==> src/rtl/header_word_scheduler_pkg.sv <==
// header_word_scheduler_pkg: shared constants and state encoding for the header word scheduler
`ifndef IOQ_SRC_PORT_POS
`define IOQ_SRC_PORT_POS 16
`endif
package header_word_scheduler_pkg;
    localparam logic [7:0] IOQ_CTRL = 8'hFF;
    typedef enum logic [1:0] {ST_IDLE, ST_MODHDR, ST_DATA, ST_DRAIN} state_t;
    localparam logic [2:0] WI_MAC_DST   = 3'd0;
    localparam logic [2:0] WI_ETHERTYPE = 3'd1;
    localparam logic [2:0] WI_TTL       = 3'd2;
    localparam logic [2:0] WI_IP_SRC    = 3'd3;
    localparam logic [2:0] WI_IP_DST_LO = 3'd4;
endpackage

==> src/rtl/header_word_scheduler.sv <==
// header_word_scheduler: issues per-field word strobes to the header parser and gates packet starts
module header_word_scheduler
    import header_word_scheduler_pkg::*;
#(
    parameter int DATA_WIDTH = 64,
    parameter int CTRL_WIDTH = DATA_WIDTH / 8,
    parameter logic [CTRL_WIDTH-1:0] IOQ_CTRL = CTRL_WIDTH'(header_word_scheduler_pkg::IOQ_CTRL),
    parameter int CNT_WIDTH = 32
) (
    input  logic                  clk,
    input  logic                  reset,
    input  logic [CTRL_WIDTH-1:0] in_ctrl,
    input  logic                  in_wr,
    output logic                  in_rdy,
    input  logic                  header_parser_in_rdy,
    output logic                  word_IOQ,
    output logic                  word_MAC_DST,
    output logic                  word_MAC_SRC_HI,
    output logic                  word_MAC_SRC_LO,
    output logic                  word_ETHERTYPE,
    output logic                  word_IP_TTL,
    output logic                  word_IP_SRC,
    output logic                  word_IP_DST_HI,
    output logic                  word_IP_DST_LO,
    output logic                  word_LAST_USEFUL,
    output logic                  missing_ioq,
    output logic                  runt_pkt,
    output logic [CNT_WIDTH-1:0]  num_pkts,
    output logic [CNT_WIDTH-1:0]  num_runts
);
    state_t state, state_nxt;
    logic [2:0] wi, wi_nxt, didx;
    logic acc, is_ioq, is_data, data_word, eop, pkt_done;

    // back-pressure only gates a packet start; reset forces the idle view combinationally
    assign in_rdy = (!reset && state != ST_IDLE) || header_parser_in_rdy;
    assign acc = in_wr && in_rdy && !reset;
    assign is_ioq = in_ctrl == IOQ_CTRL;
    assign is_data = in_ctrl == '0;

    always_comb begin
        state_nxt = state;
        wi_nxt = wi;
        didx = wi;
        data_word = 1'b0;
        eop = 1'b0;
        pkt_done = 1'b0;
        word_IOQ = 1'b0;
        word_MAC_DST = 1'b0;
        word_MAC_SRC_HI = 1'b0;
        word_MAC_SRC_LO = 1'b0;
        word_ETHERTYPE = 1'b0;
        word_IP_TTL = 1'b0;
        word_IP_SRC = 1'b0;
        word_IP_DST_HI = 1'b0;
        word_IP_DST_LO = 1'b0;
        word_LAST_USEFUL = 1'b0;
        missing_ioq = 1'b0;
        runt_pkt = 1'b0;
        if (acc) begin
            case (state)
                ST_IDLE, ST_MODHDR: begin
                    word_IOQ = is_ioq;
                    missing_ioq = state == ST_IDLE && is_data;
                    data_word = is_data;
                    didx = WI_MAC_DST;
                    state_nxt = ST_MODHDR;
                end
                ST_DATA: begin
                    data_word = 1'b1;
                    eop = !is_data;
                end
                default: begin
                    state_nxt = is_data ? ST_DRAIN : ST_IDLE;
                    pkt_done = !is_data;
                end
            endcase
        end
        // an early EOP still closes the packet with LAST_USEFUL so parser FIFOs stay aligned
        if (data_word) begin
            word_MAC_DST = didx == WI_MAC_DST;
            word_MAC_SRC_HI = didx == WI_MAC_DST;
            word_MAC_SRC_LO = didx == WI_ETHERTYPE;
            word_ETHERTYPE = didx == WI_ETHERTYPE;
            word_IP_TTL = didx == WI_TTL;
            word_IP_SRC = didx == WI_IP_SRC;
            word_IP_DST_HI = didx == WI_IP_SRC;
            word_IP_DST_LO = didx == WI_IP_DST_LO;
            word_LAST_USEFUL = word_IP_DST_LO || eop;
            runt_pkt = eop && !word_IP_DST_LO;
            pkt_done = eop;
            state_nxt = eop ? ST_IDLE : (word_IP_DST_LO ? ST_DRAIN : ST_DATA);
            wi_nxt = (eop || word_IP_DST_LO) ? 3'd0 : didx + 3'd1;
        end
    end

    always_ff @(posedge clk) begin
        if (reset) begin
            state <= ST_IDLE;
            wi <= 3'd0;
            num_pkts <= '0;
            num_runts <= '0;
        end else begin
            state <= state_nxt;
            wi <= wi_nxt;
            if (pkt_done) num_pkts <= num_pkts + CNT_WIDTH'(1);
            if (runt_pkt) num_runts <= num_runts + CNT_WIDTH'(1);
        end
    end
endmodule

==> config.mk <==
export PLATFORM = asap7
export DESIGN_NAME = header_word_scheduler
export DESIGN_NICKNAME = d
export VERILOG_FILES = /design/src/rtl/header_word_scheduler_pkg.sv /design/src/rtl/header_word_scheduler.sv
export SDC_FILE = /design/constraint.sdc
export NUM_CORES = 1
export LEC_CHECK = 0
export BUFFER_PORTS_ARGS = -buffer_cell BUFx2_ASAP7_75t_R
export CAP_MARGIN = 10
export CORE_ASPECT_RATIO = 1.75
export CORE_MARGIN = 1.5
export CORE_UTILIZATION = 45
export CORNER = BC
export DETAILED_ROUTE_END_ITERATION = 8
export HOLD_SLACK_MARGIN = 8.0
export PLACE_DENSITY = 0.81
export SLEW_MARGIN = 20
export SYNTH_ARGS = -nofsm -noshare
export SYNTH_HDL_FRONTEND = slang
export SYNTH_SLANG_ARGS = --single-unit
==> constraint.sdc <==
# times in ps, capacitances in fF
create_clock -name clk -period 220 [get_ports clk]
set_input_delay 22 -clock clk [delete_from_list [all_inputs] [get_ports clk]]
set_output_delay 22 -clock clk [all_outputs]
set_load 3 [all_outputs]
==> results of run 1 <==
Yosys cell counts (10+ instances only):
cell       n
INVx1     73
DFFHQNx1  69
OR3x1     50
AND3x1    36
OAI21x1   28
NOR2x1    27
BUFx2     26
OR4x1     25
AO21x1    24
OR2x2     19
OR5x1     13
AND5x1    12
AOI21x1   11
NOR3x1    11
OA21x2    11
AND2x2    10
power by group through the flow:
stage / logic [mW] / registers, mW / clock network, mW
after CTS: 0.0502 / 0.474 / 0.462
after detailed placement: 0.0413 / 0.492 / 0
after global placement: 0.0409 / 0.493 / 0
after floorplan: 0.0320 / 0.492 / 0
after global routing: 0.0544 / 0.473 / 0.473
final: 0.0525 / 0.473 / 0.459
worst max-delay path, cell delays in order (launching register included):
cell      delay [ps]
DFFHQNx2          46
INVx2              8
OA211x2           24
AO32x1            27
AND3x1            22
AND3x2            22
BUFx3             15
stage by stage:
stage          hold slack, ps  std cells  utilization  instance area [um^2]
2_1_floorplan            32.9        499            -                  59.2
3_3_place_gp             41.7        717        0.554                  71.0
3_5_place_dp             42.8        717        0.554                  71.0
4_1_cts                  8.40        750        0.585                  75.1
5_1_grt                  8.76        753        0.588                  75.5
6_report                 10.6        753        0.588                  75.5
cell type report:
class	instances	area, um^2	area share
Sequential cell	69	20.1	0.267
Inverter	74	3.28	0.0435
Timing Repair Buffer	164	13.6	0.180
Tap cell	110	3.21	0.0425
Clock buffer	12	2.03	0.0268
Multi-Input combinational cell	320	32.8	0.435
Clock inverter	4	0.379	0.00502
state kept, by name (all words and copies together) (netlist names):
register / count
wi: 3
num_pkts: 32
state: 2
num_runts: 32
what timing repair did:
action                                  in CTS  in global routing
hold endpoints to repair                     1                  0
setup buffers                               16                  6
hold buffers                                 1                  0
pin swaps                                    5                  6
endpoints found under the setup margin      12                 15
gates resized for setup                      8                  7
routing by layer:
| layer | global-route usage | vias to the layer above | part of all wire |
|---|---|---|---|
| M7 | 0 | - | 0 |
| M6 | 0 | 0 | 0 |
| M5 | 0.0202 | 0 | 0.024 |
| M4 | 0.0295 | 60 | 0.082 |
| M3 | 0.183 | 284 | 0.56 |
| M2 | 0.141 | 2674 | 0.33 |
| M1 | - | 2023 | - |
path summary, 6_finish.rpt:
check        slack, ps    startpoint              to  cells past startpoint
max reg2reg          4   num_pkts[3]    num_pkts[20]                      6
min                 11         in_wr        state[1]                      4
max                -14      state[0]  word_IP_DST_HI                      6
min reg2reg         43  num_runts[8]    num_runts[8]                      1
cell families after synthesis:
group	count (synthesis)
xor gates and xnor gates	6
DFF	69
buffers and inverters	110
AOI/OAI and AO/OA	89
and+or+nand+nor	225
==> flow_summary.yaml, run 1 <==
outcome:
  status: "finished with violations"
  violations: "setup timing"
yosys:
  synth-xor-area-share: 0.0163
  synthAdderAreaFrac: 0
  synth_comb_area_leader: "simple AND/OR/NAND/NOR gates"
  synth_compound_area_frac: 0.168
  synthArstFlopShare: 0
  synth_nets: 511
  syn-instance-count: 499
  synth.avg_cell_area_um2: 0.118
  synth_area_leaders: "DFFHQNx1 34%, OR3x1 7.4%, OAI21x1 5.5%"
  yosysSeqAreaShare: 0.341
  yosys.area.top_type: "DFFHQNx1"
  synth_area_um2: 59.1
  yosysWarningCount: 1
  yosysTopAreaCellShare: 0.341
  synth_seq_cells: 69
  synth_simple_gate_area_frac: 0.371
  synthFlopType: "DFFHQNx1"
  synth_cell_types: 32
timing:
  fin_setup_tns_ps: -62.4
  skew_ps: 3.39
  rsz0062_at_grt: "true"
  hold_viol: 0
  fin_ws_ps: -14.4
  fin_crit_sh: 1.07
  worst_pin_slew_ps: 119
  setup_viol: 6
  fmax_mhz: 4270
  slew_viol_final: 0
  fin_crit_ps: 234
  slew_headroom: 0.628
drt:
  drtIter0Drc: 111
  viasPerCell: 6.69
  vias: 5041
  drt_wl_total_um: 1370
  detail-route-antenna-nets: 0
  wl_per_cell_um: 1.81
  routed-wl-m3_um: 770
  drc_errors: 0
  wl_m2_um: 450
  dr_wl_m4_um: 112
  first_pass_iters: 4
place:
  port-buffer-count: 88
  pre_cts_slack_ps: 9.24
  gp_congestion: 0.565
  hpwl_um: 1010
cts:
  cts-root-buf: "BUFx4"
  insertion_delay_ps: 48
  cts_max_level: 3
  clk_pin_slew_ps: 18
  cts_tree: "built"
  clockBufferDepth: 2
  numCtsBuffers: 9
  clock_sinks: 69
floorplanning:
  core_um2: 128
  ios: 89
  initial_core_util: 0.460
  fp-row-count: 55
  dieArea_um2: 212
  die_x_um: 11.7
  die_h_um: 18.2
final_layout:
  drive_gt1_frac: 0.386
  fill_cells: 671
  final_common_cell: "BUFx3"
  nets: 650
  area_delta_synth_final_pct: 27.8
  n_antenna_cell: 0
  final_cell_mix: "79 x BUFx3, 78 x BUFx2, 71 x INVx1, 68 x DFFHQNx1, 50 x OR3x1"
grt:
  grt_pass1_wl_um: 2190
  grt.total_usage: 0.0781
  grt_pass1_vias: 4864
  grt_max_degree: 39
  overflow: 0
hold_path:
  min_path_type: "in -> reg"
power:
  power_leakage_nw: 53.9
  clkPwrFrac: 0.466
  total_power_uw: 985
  switching_share: 0.232
  p_switching_uw: 229
  power_density_nw_per_um2: 13000
  power_frac_seq: 0.481
  ir_drop_uv: 5360
  p_comb_frac: 0.053
  internal-power_uw: 756
critical_path:
  critPathLaunchType: "flop"
  cp.required_ps: 198
  cp_max_fo: 4
  endpoint_kind: "primary output"
  critPathKind: "reg -> out"
  arrival_ps: 212
flow_run:
  cap_violations: 0
Note: power is estimated with default switching activity, not from simulation.
==> run 2: changes to the inputs <==
Settings changed: CELL_PAD_IN_SITES_DETAIL_PLACEMENT set to 1, CELL_PAD_IN_SITES_GLOBAL_PLACEMENT set to 1, CORE_UTILIZATION 45 to 39, PLACE_DENSITY 0.81 to 0.88, RECOVER_POWER set to 50.
==> run 2 against run 1 <==
Effect of this change:
- the flow still finishes with violations (setup timing)
- wire length rose by 13%
- critical path depth did not move
- clock skew fell by 0.18 ps
- largest power group unchanged
==> flow_summary.yaml, run 2 (same netlist as run 1, synthesis figures left out) <==
place:
  placed_cells: 724
  hpwl_um: 1180
  port-buffer-count: 88
  pre_cts_slack_ps: 1.94
  gp_congestion: 0.532
  postPlaceCellArea_um2: 71.1
final_layout:
  multiInputGateArea_um2: 33.0
  seq_area_um2: 20.1
  reg_top3: "num_pkts x32, num_runts x32, wi x3"
  final_common_cell: "BUFx2"
  postLayoutCoreUtil: 0.499
  finalInstanceArea_um2: 73.8
  n_antenna_cell: 0
  drive_gt1_frac: 0.380
  fin_cells: 750
  fill_cells: 1097
  area_delta_synth_final_pct: 24.9
  nets: 639
  final_cell_mix: "108 x BUFx2, 71 x INVx1, 67 x DFFHQNx1, 49 x OR3x1, 38 x BUFx3"
floorplanning:
  fp-row-count: 59
  die_h_um: 19.3
  dieArea_um2: 237
  initial_core_util: 0.399
  ios: 89
  core_um2: 148
  die_x_um: 12.3
flow_run:
  cap_violations: 0
power:
  internal-power_uw: 643
  total_power_uw: 859
  p_comb_frac: 0.056
  switching_share: 0.251
  power_leakage_nw: 50.7
  clkPwrFrac: 0.392
  ir_drop_uv: 3690
  p_switching_uw: 216
  power_density_nw_per_um2: 11600
  power_frac_seq: 0.552
timing:
  fin_ws_ps: -12.0
  setup_viol: 6
  skew_ps: 3.21
  slew_headroom: 0.653
  slew_viol_final: 0
  rsz0062_at_grt: "true"
  fmax_mhz: 4310
  fin_hold_ws_ps: 13.7
  fin_setup_tns_ps: -54.3
  worst_pin_slew_ps: 111
  fin_crit_sh: 1.05
  fin_crit_ps: 232
  hold_viol: 0
cts:
  cts_max_level: 3
  numCtsBuffers: 9
  cts_tree: "built"
  clockBufferDepth: 2
  cts-root-buf: "BUFx4"
  clock_sinks: 69
  insertion_delay_ps: 48
  clk_pin_slew_ps: 17
critical_path:
  arrival_ps: 210
  critPathLaunchType: "flop"
  critPathKind: "reg -> out"
  endpoint_kind: "primary output"
  crit_slowest_cell: "DFFHQNx2"
  worstPathCellList: "INVx2 > AND3x1 > AO32x1 > AND3x1 > AND3x2 > BUFx3"
  crit_top_cell: "AND3x1"
  cp.required_ps: 198
  critPathMaxStageDelay_ps: 46
  cp_max_fo: 4
outcome:
  status: "finished with violations"
  violations: "setup timing"
grt:
  grt_pass1_vias: 5126
  grt_max_degree: 39
  grt_pass1_wl_um: 2420
  grt.total_usage: 0.0779
  overflow: 0
drt:
  drtIter0Drc: 102
  drt_wl_total_um: 1550
  viasPerCell: 6.68
  detail-route-antenna-nets: 0
  vias: 5009
  wl_per_cell_um: 2.07
  first_pass_iters: 4
  drc_errors: 0
hold_path:
  min_path_type: "in -> reg"
[run 2: critical path, delay by kind of cell (launching register included)]
family | cells | cell delay (ps)
AOI/OAI and AO/OA | 1 | 27
buffers and inverters | 2 | 24
DFF | 1 | 46
and+or+nand+nor | 3 | 66
[run 2: path summary, 6_finish.rpt]
| path | start | end | slack, ps | cells after the start |
|---|---|---|---|---|
| setup reg to reg | state[1] | num_pkts[17] | 0 | 6 |
| hold / removal | in_wr | state[1] | 14 | 4 |
| setup / recovery | state[1] | word_IP_SRC | -12 | 6 |
| hold reg to reg | num_runts[10] | num_runts[10] | 42 | 1 |
[run 2: final cells by class]
| cell class | instances | share of cell area |
|---|---|---|
| Timing Repair Buffer | 153 | 0.166 |
| Sequential cell | 69 | 0.273 |
| Clock inverter | 5 | 0.00533 |
| Tap cell | 118 | 0.0466 |
| Multi-Input combinational cell | 320 | 0.448 |
| Inverter | 74 | 0.0447 |
| Clock buffer | 11 | 0.0172 |
[run 2: timing repair]
item / in CTS / in global routing
hold endpoints to repair: 1 / 0
setup buffers: 8 / 2
resized for setup: 10 / 9
hold buffers: 1 / 0
pin swaps: 3 / 7
setup endpoints to repair: 15 / 18
cloned: 0 / 0
[run 2: power by group through the flow]
stage	combinational (mW)	clock (mW)	sequential, mW
2_1_floorplan	0.0320	0	0.492
3_3_place_gp	0.0408	0	0.493
3_5_place_dp	0.0416	0	0.493
4_1_cts	0.0471	0.339	0.474
5_1_grt	0.0502	0.352	0.473
6_report	0.0485	0.337	0.474
[run 2: layer usage]
layer  up-vias  global-route usage  routed length (um)
M2        2731               0.136                 516
M1        2001                   -                   -
M7           -                   0                   0
M6           0                   0                   0
M4          57              0.0253                 104
M5           0              0.0210                  42
M3         220               0.189                 886
==> run 3: changes to the inputs <==
Settings changed: CORE_UTILIZATION 39 to 45, PLACE_DENSITY 0.88 to 0.95.
Clock period 220 ps to 278 ps, I/O delays scaled along.
==> run 3 against run 2 <==
Effect of this change:
- setup slack gained 20 ps
- hold slack got worse by 3.7 ps
- clock-buffer cell count increased by 4
- global-route usage up 0.26 points
- clock skew up 0.39 ps
- highest routed layer unchanged
- flip-flop and latch count unchanged
- wire length down 8.5%
- clock power is 26% higher
- cell area shrank 5.4%
- the run now ends clean
- critical endpoint is now word_MAC_SRC_LO
==> flow_summary.yaml, run 3 (same netlist as run 1, synthesis figures left out) <==
outcome:
  status: "completed"
timing:
  rsz0062_at_grt: "false"
  setup_viol: 0
  slew_viol_final: 0
  fin_crit_ps: 270
  skew_ps: 3.60
  fin_ws_ps: 8.03
  worst_pin_slew_ps: 91.7
  fin_setup_tns_ps: 0
  fmax_mhz: 3700
  slew_headroom: 0.713
  fin_crit_sh: 0.971
  hold_viol: 0
power:
  switching_share: 0.203
  internal-power_uw: 664
  clkPwrFrac: 0.510
  p_switching_uw: 169
  total_power_uw: 833
  ir_drop_uv: 4840
  power_leakage_nw: 44.4
  p_comb_frac: 0.039
  power_density_nw_per_um2: 11900
  power_frac_seq: 0.451
floorplanning:
  die_x_um: 11.7
  die_h_um: 18.2
  fp-row-count: 55
  dieArea_um2: 212
  core_um2: 128
  ios: 89
  initial_core_util: 0.460
cts:
  hold_buffers: 0
  insertion_delay_ps: 47
  numCtsBuffers: 9
  cts_tree: "built"
  clock_sinks: 69
  clk_pin_slew_ps: 17
  cts_max_level: 3
  cts-root-buf: "BUFx4"
  clockBufferDepth: 2
drt:
  vias: 4735
  wl_per_cell_um: 2.06
  drtIter0Drc: 131
  viasPerCell: 6.87
  first_pass_iters: 4
  drt_wl_total_um: 1420
  detail-route-antenna-nets: 0
  drc_errors: 0
critical_path:
  endpoint_kind: "primary output"
  arrival_ps: 242
  cp_max_fo: 8
  cp.required_ps: 250
  critPathLaunchType: "flop"
  critPathKind: "reg -> out"
final_layout:
  final_cell_mix: "89 x BUFx2, 73 x INVx1, 67 x DFFHQNx1, 50 x OR3x1, 36 x AND3x1"
  area_delta_synth_final_pct: 18.2
  reg_top3: "num_pkts x32, num_runts x32, wi x3"
  final_common_cell: "BUFx2"
  finalInstanceArea_um2: 69.8
  fill_cells: 979
  n_antenna_cell: 0
  nets: 586
  drive_gt1_frac: 0.311
place:
  port-buffer-count: 88
  postPlaceCellArea_um2: 66.7
  hpwl_um: 1080
  pre_cts_slack_ps: 34.0
  gp_congestion: 0.551
grt:
  grt_max_degree: 51
  overflow: 0
  grt.total_usage: 0.0806
  grt_pass1_wl_um: 2250
  grt_pass1_vias: 4804
flow_run:
  cap_violations: 0
hold_path:
  min_path_type: "in -> reg"
run 3: path summary, 6_finish.rpt:
check	startpoint	to	slack, ps	cells past startpoint
min	in_wr	state[1]	10	3
max reg2reg	wi[2]	num_runts[10]	30	6
max	state[0]	word_MAC_SRC_LO	8	6
min reg2reg	num_runts[10]	num_runts[10]	43	1
run 3: what timing repair did:
| action | in CTS | in global routing |
|---|---|---|
| pin swaps | 0 | 0 |
| setup endpoints to repair | 4 | 8 |
| resized for setup | 1 | 2 |
| setup buffers | 0 | 2 |
| cloned | 0 | 0 |
run 3: power by group through the flow:
stage / registers (mW) / clock network, mW / logic, mW
5_1_grt: 0.376 / 0.437 / 0.0335
6_report: 0.376 / 0.425 / 0.0322
3_5_place_dp: 0.390 / 0 / 0.0307
2_1_floorplan: 0.389 / 0 / 0.0250
3_3_place_gp: 0.390 / 0 / 0.0301
4_1_cts: 0.376 / 0.427 / 0.0308
run 3: worst max-delay path: stages, from the launching register on:
cell and delay [ps]:
DFFHQNx2 52, INVx1 20, OA211x2 33, AO32x1 27, BUFx3 22, AND3x1 22
BUFx2 18
run 3: area by class of cell:
cell class / instances / area [um^2] / share of cell area
Sequential cell: 69 / 20.1 / 0.289
Clock buffer: 15 / 2.81 / 0.0403
Clock inverter: 1 / 0.0729 / 0.00104
Tap cell: 110 / 3.21 / 0.0459
Timing Repair Buffer: 100 / 7.51 / 0.108
Inverter: 74 / 3.27 / 0.0468
Multi-Input combinational cell: 320 / 32.8 / 0.470
run 3: metal layers:
metal | up-vias | wire length, um | track usage
M3 | 208 | 812 | 0.196
M7 | - | 0 | 0
M5 | 0 | 33 | 0.0187
M4 | 53 | 104 | 0.0323
M6 | 0 | 0 | 0
M2 | 2579 | 467 | 0.138
M1 | 1895 | - | -
run 3: metrics by stage:
step / hold slack (ps) / cells / util
finish: 9.96 / 689 / 0.544
global route: 8.23 / 689 / 0.544
CTS: 8.03 / 687 / 0.543
detailed placement: 42.6 / 671 / 0.520
global placement: 41.9 / 671 / 0.520
floorplan: 38.7 / 499 / -
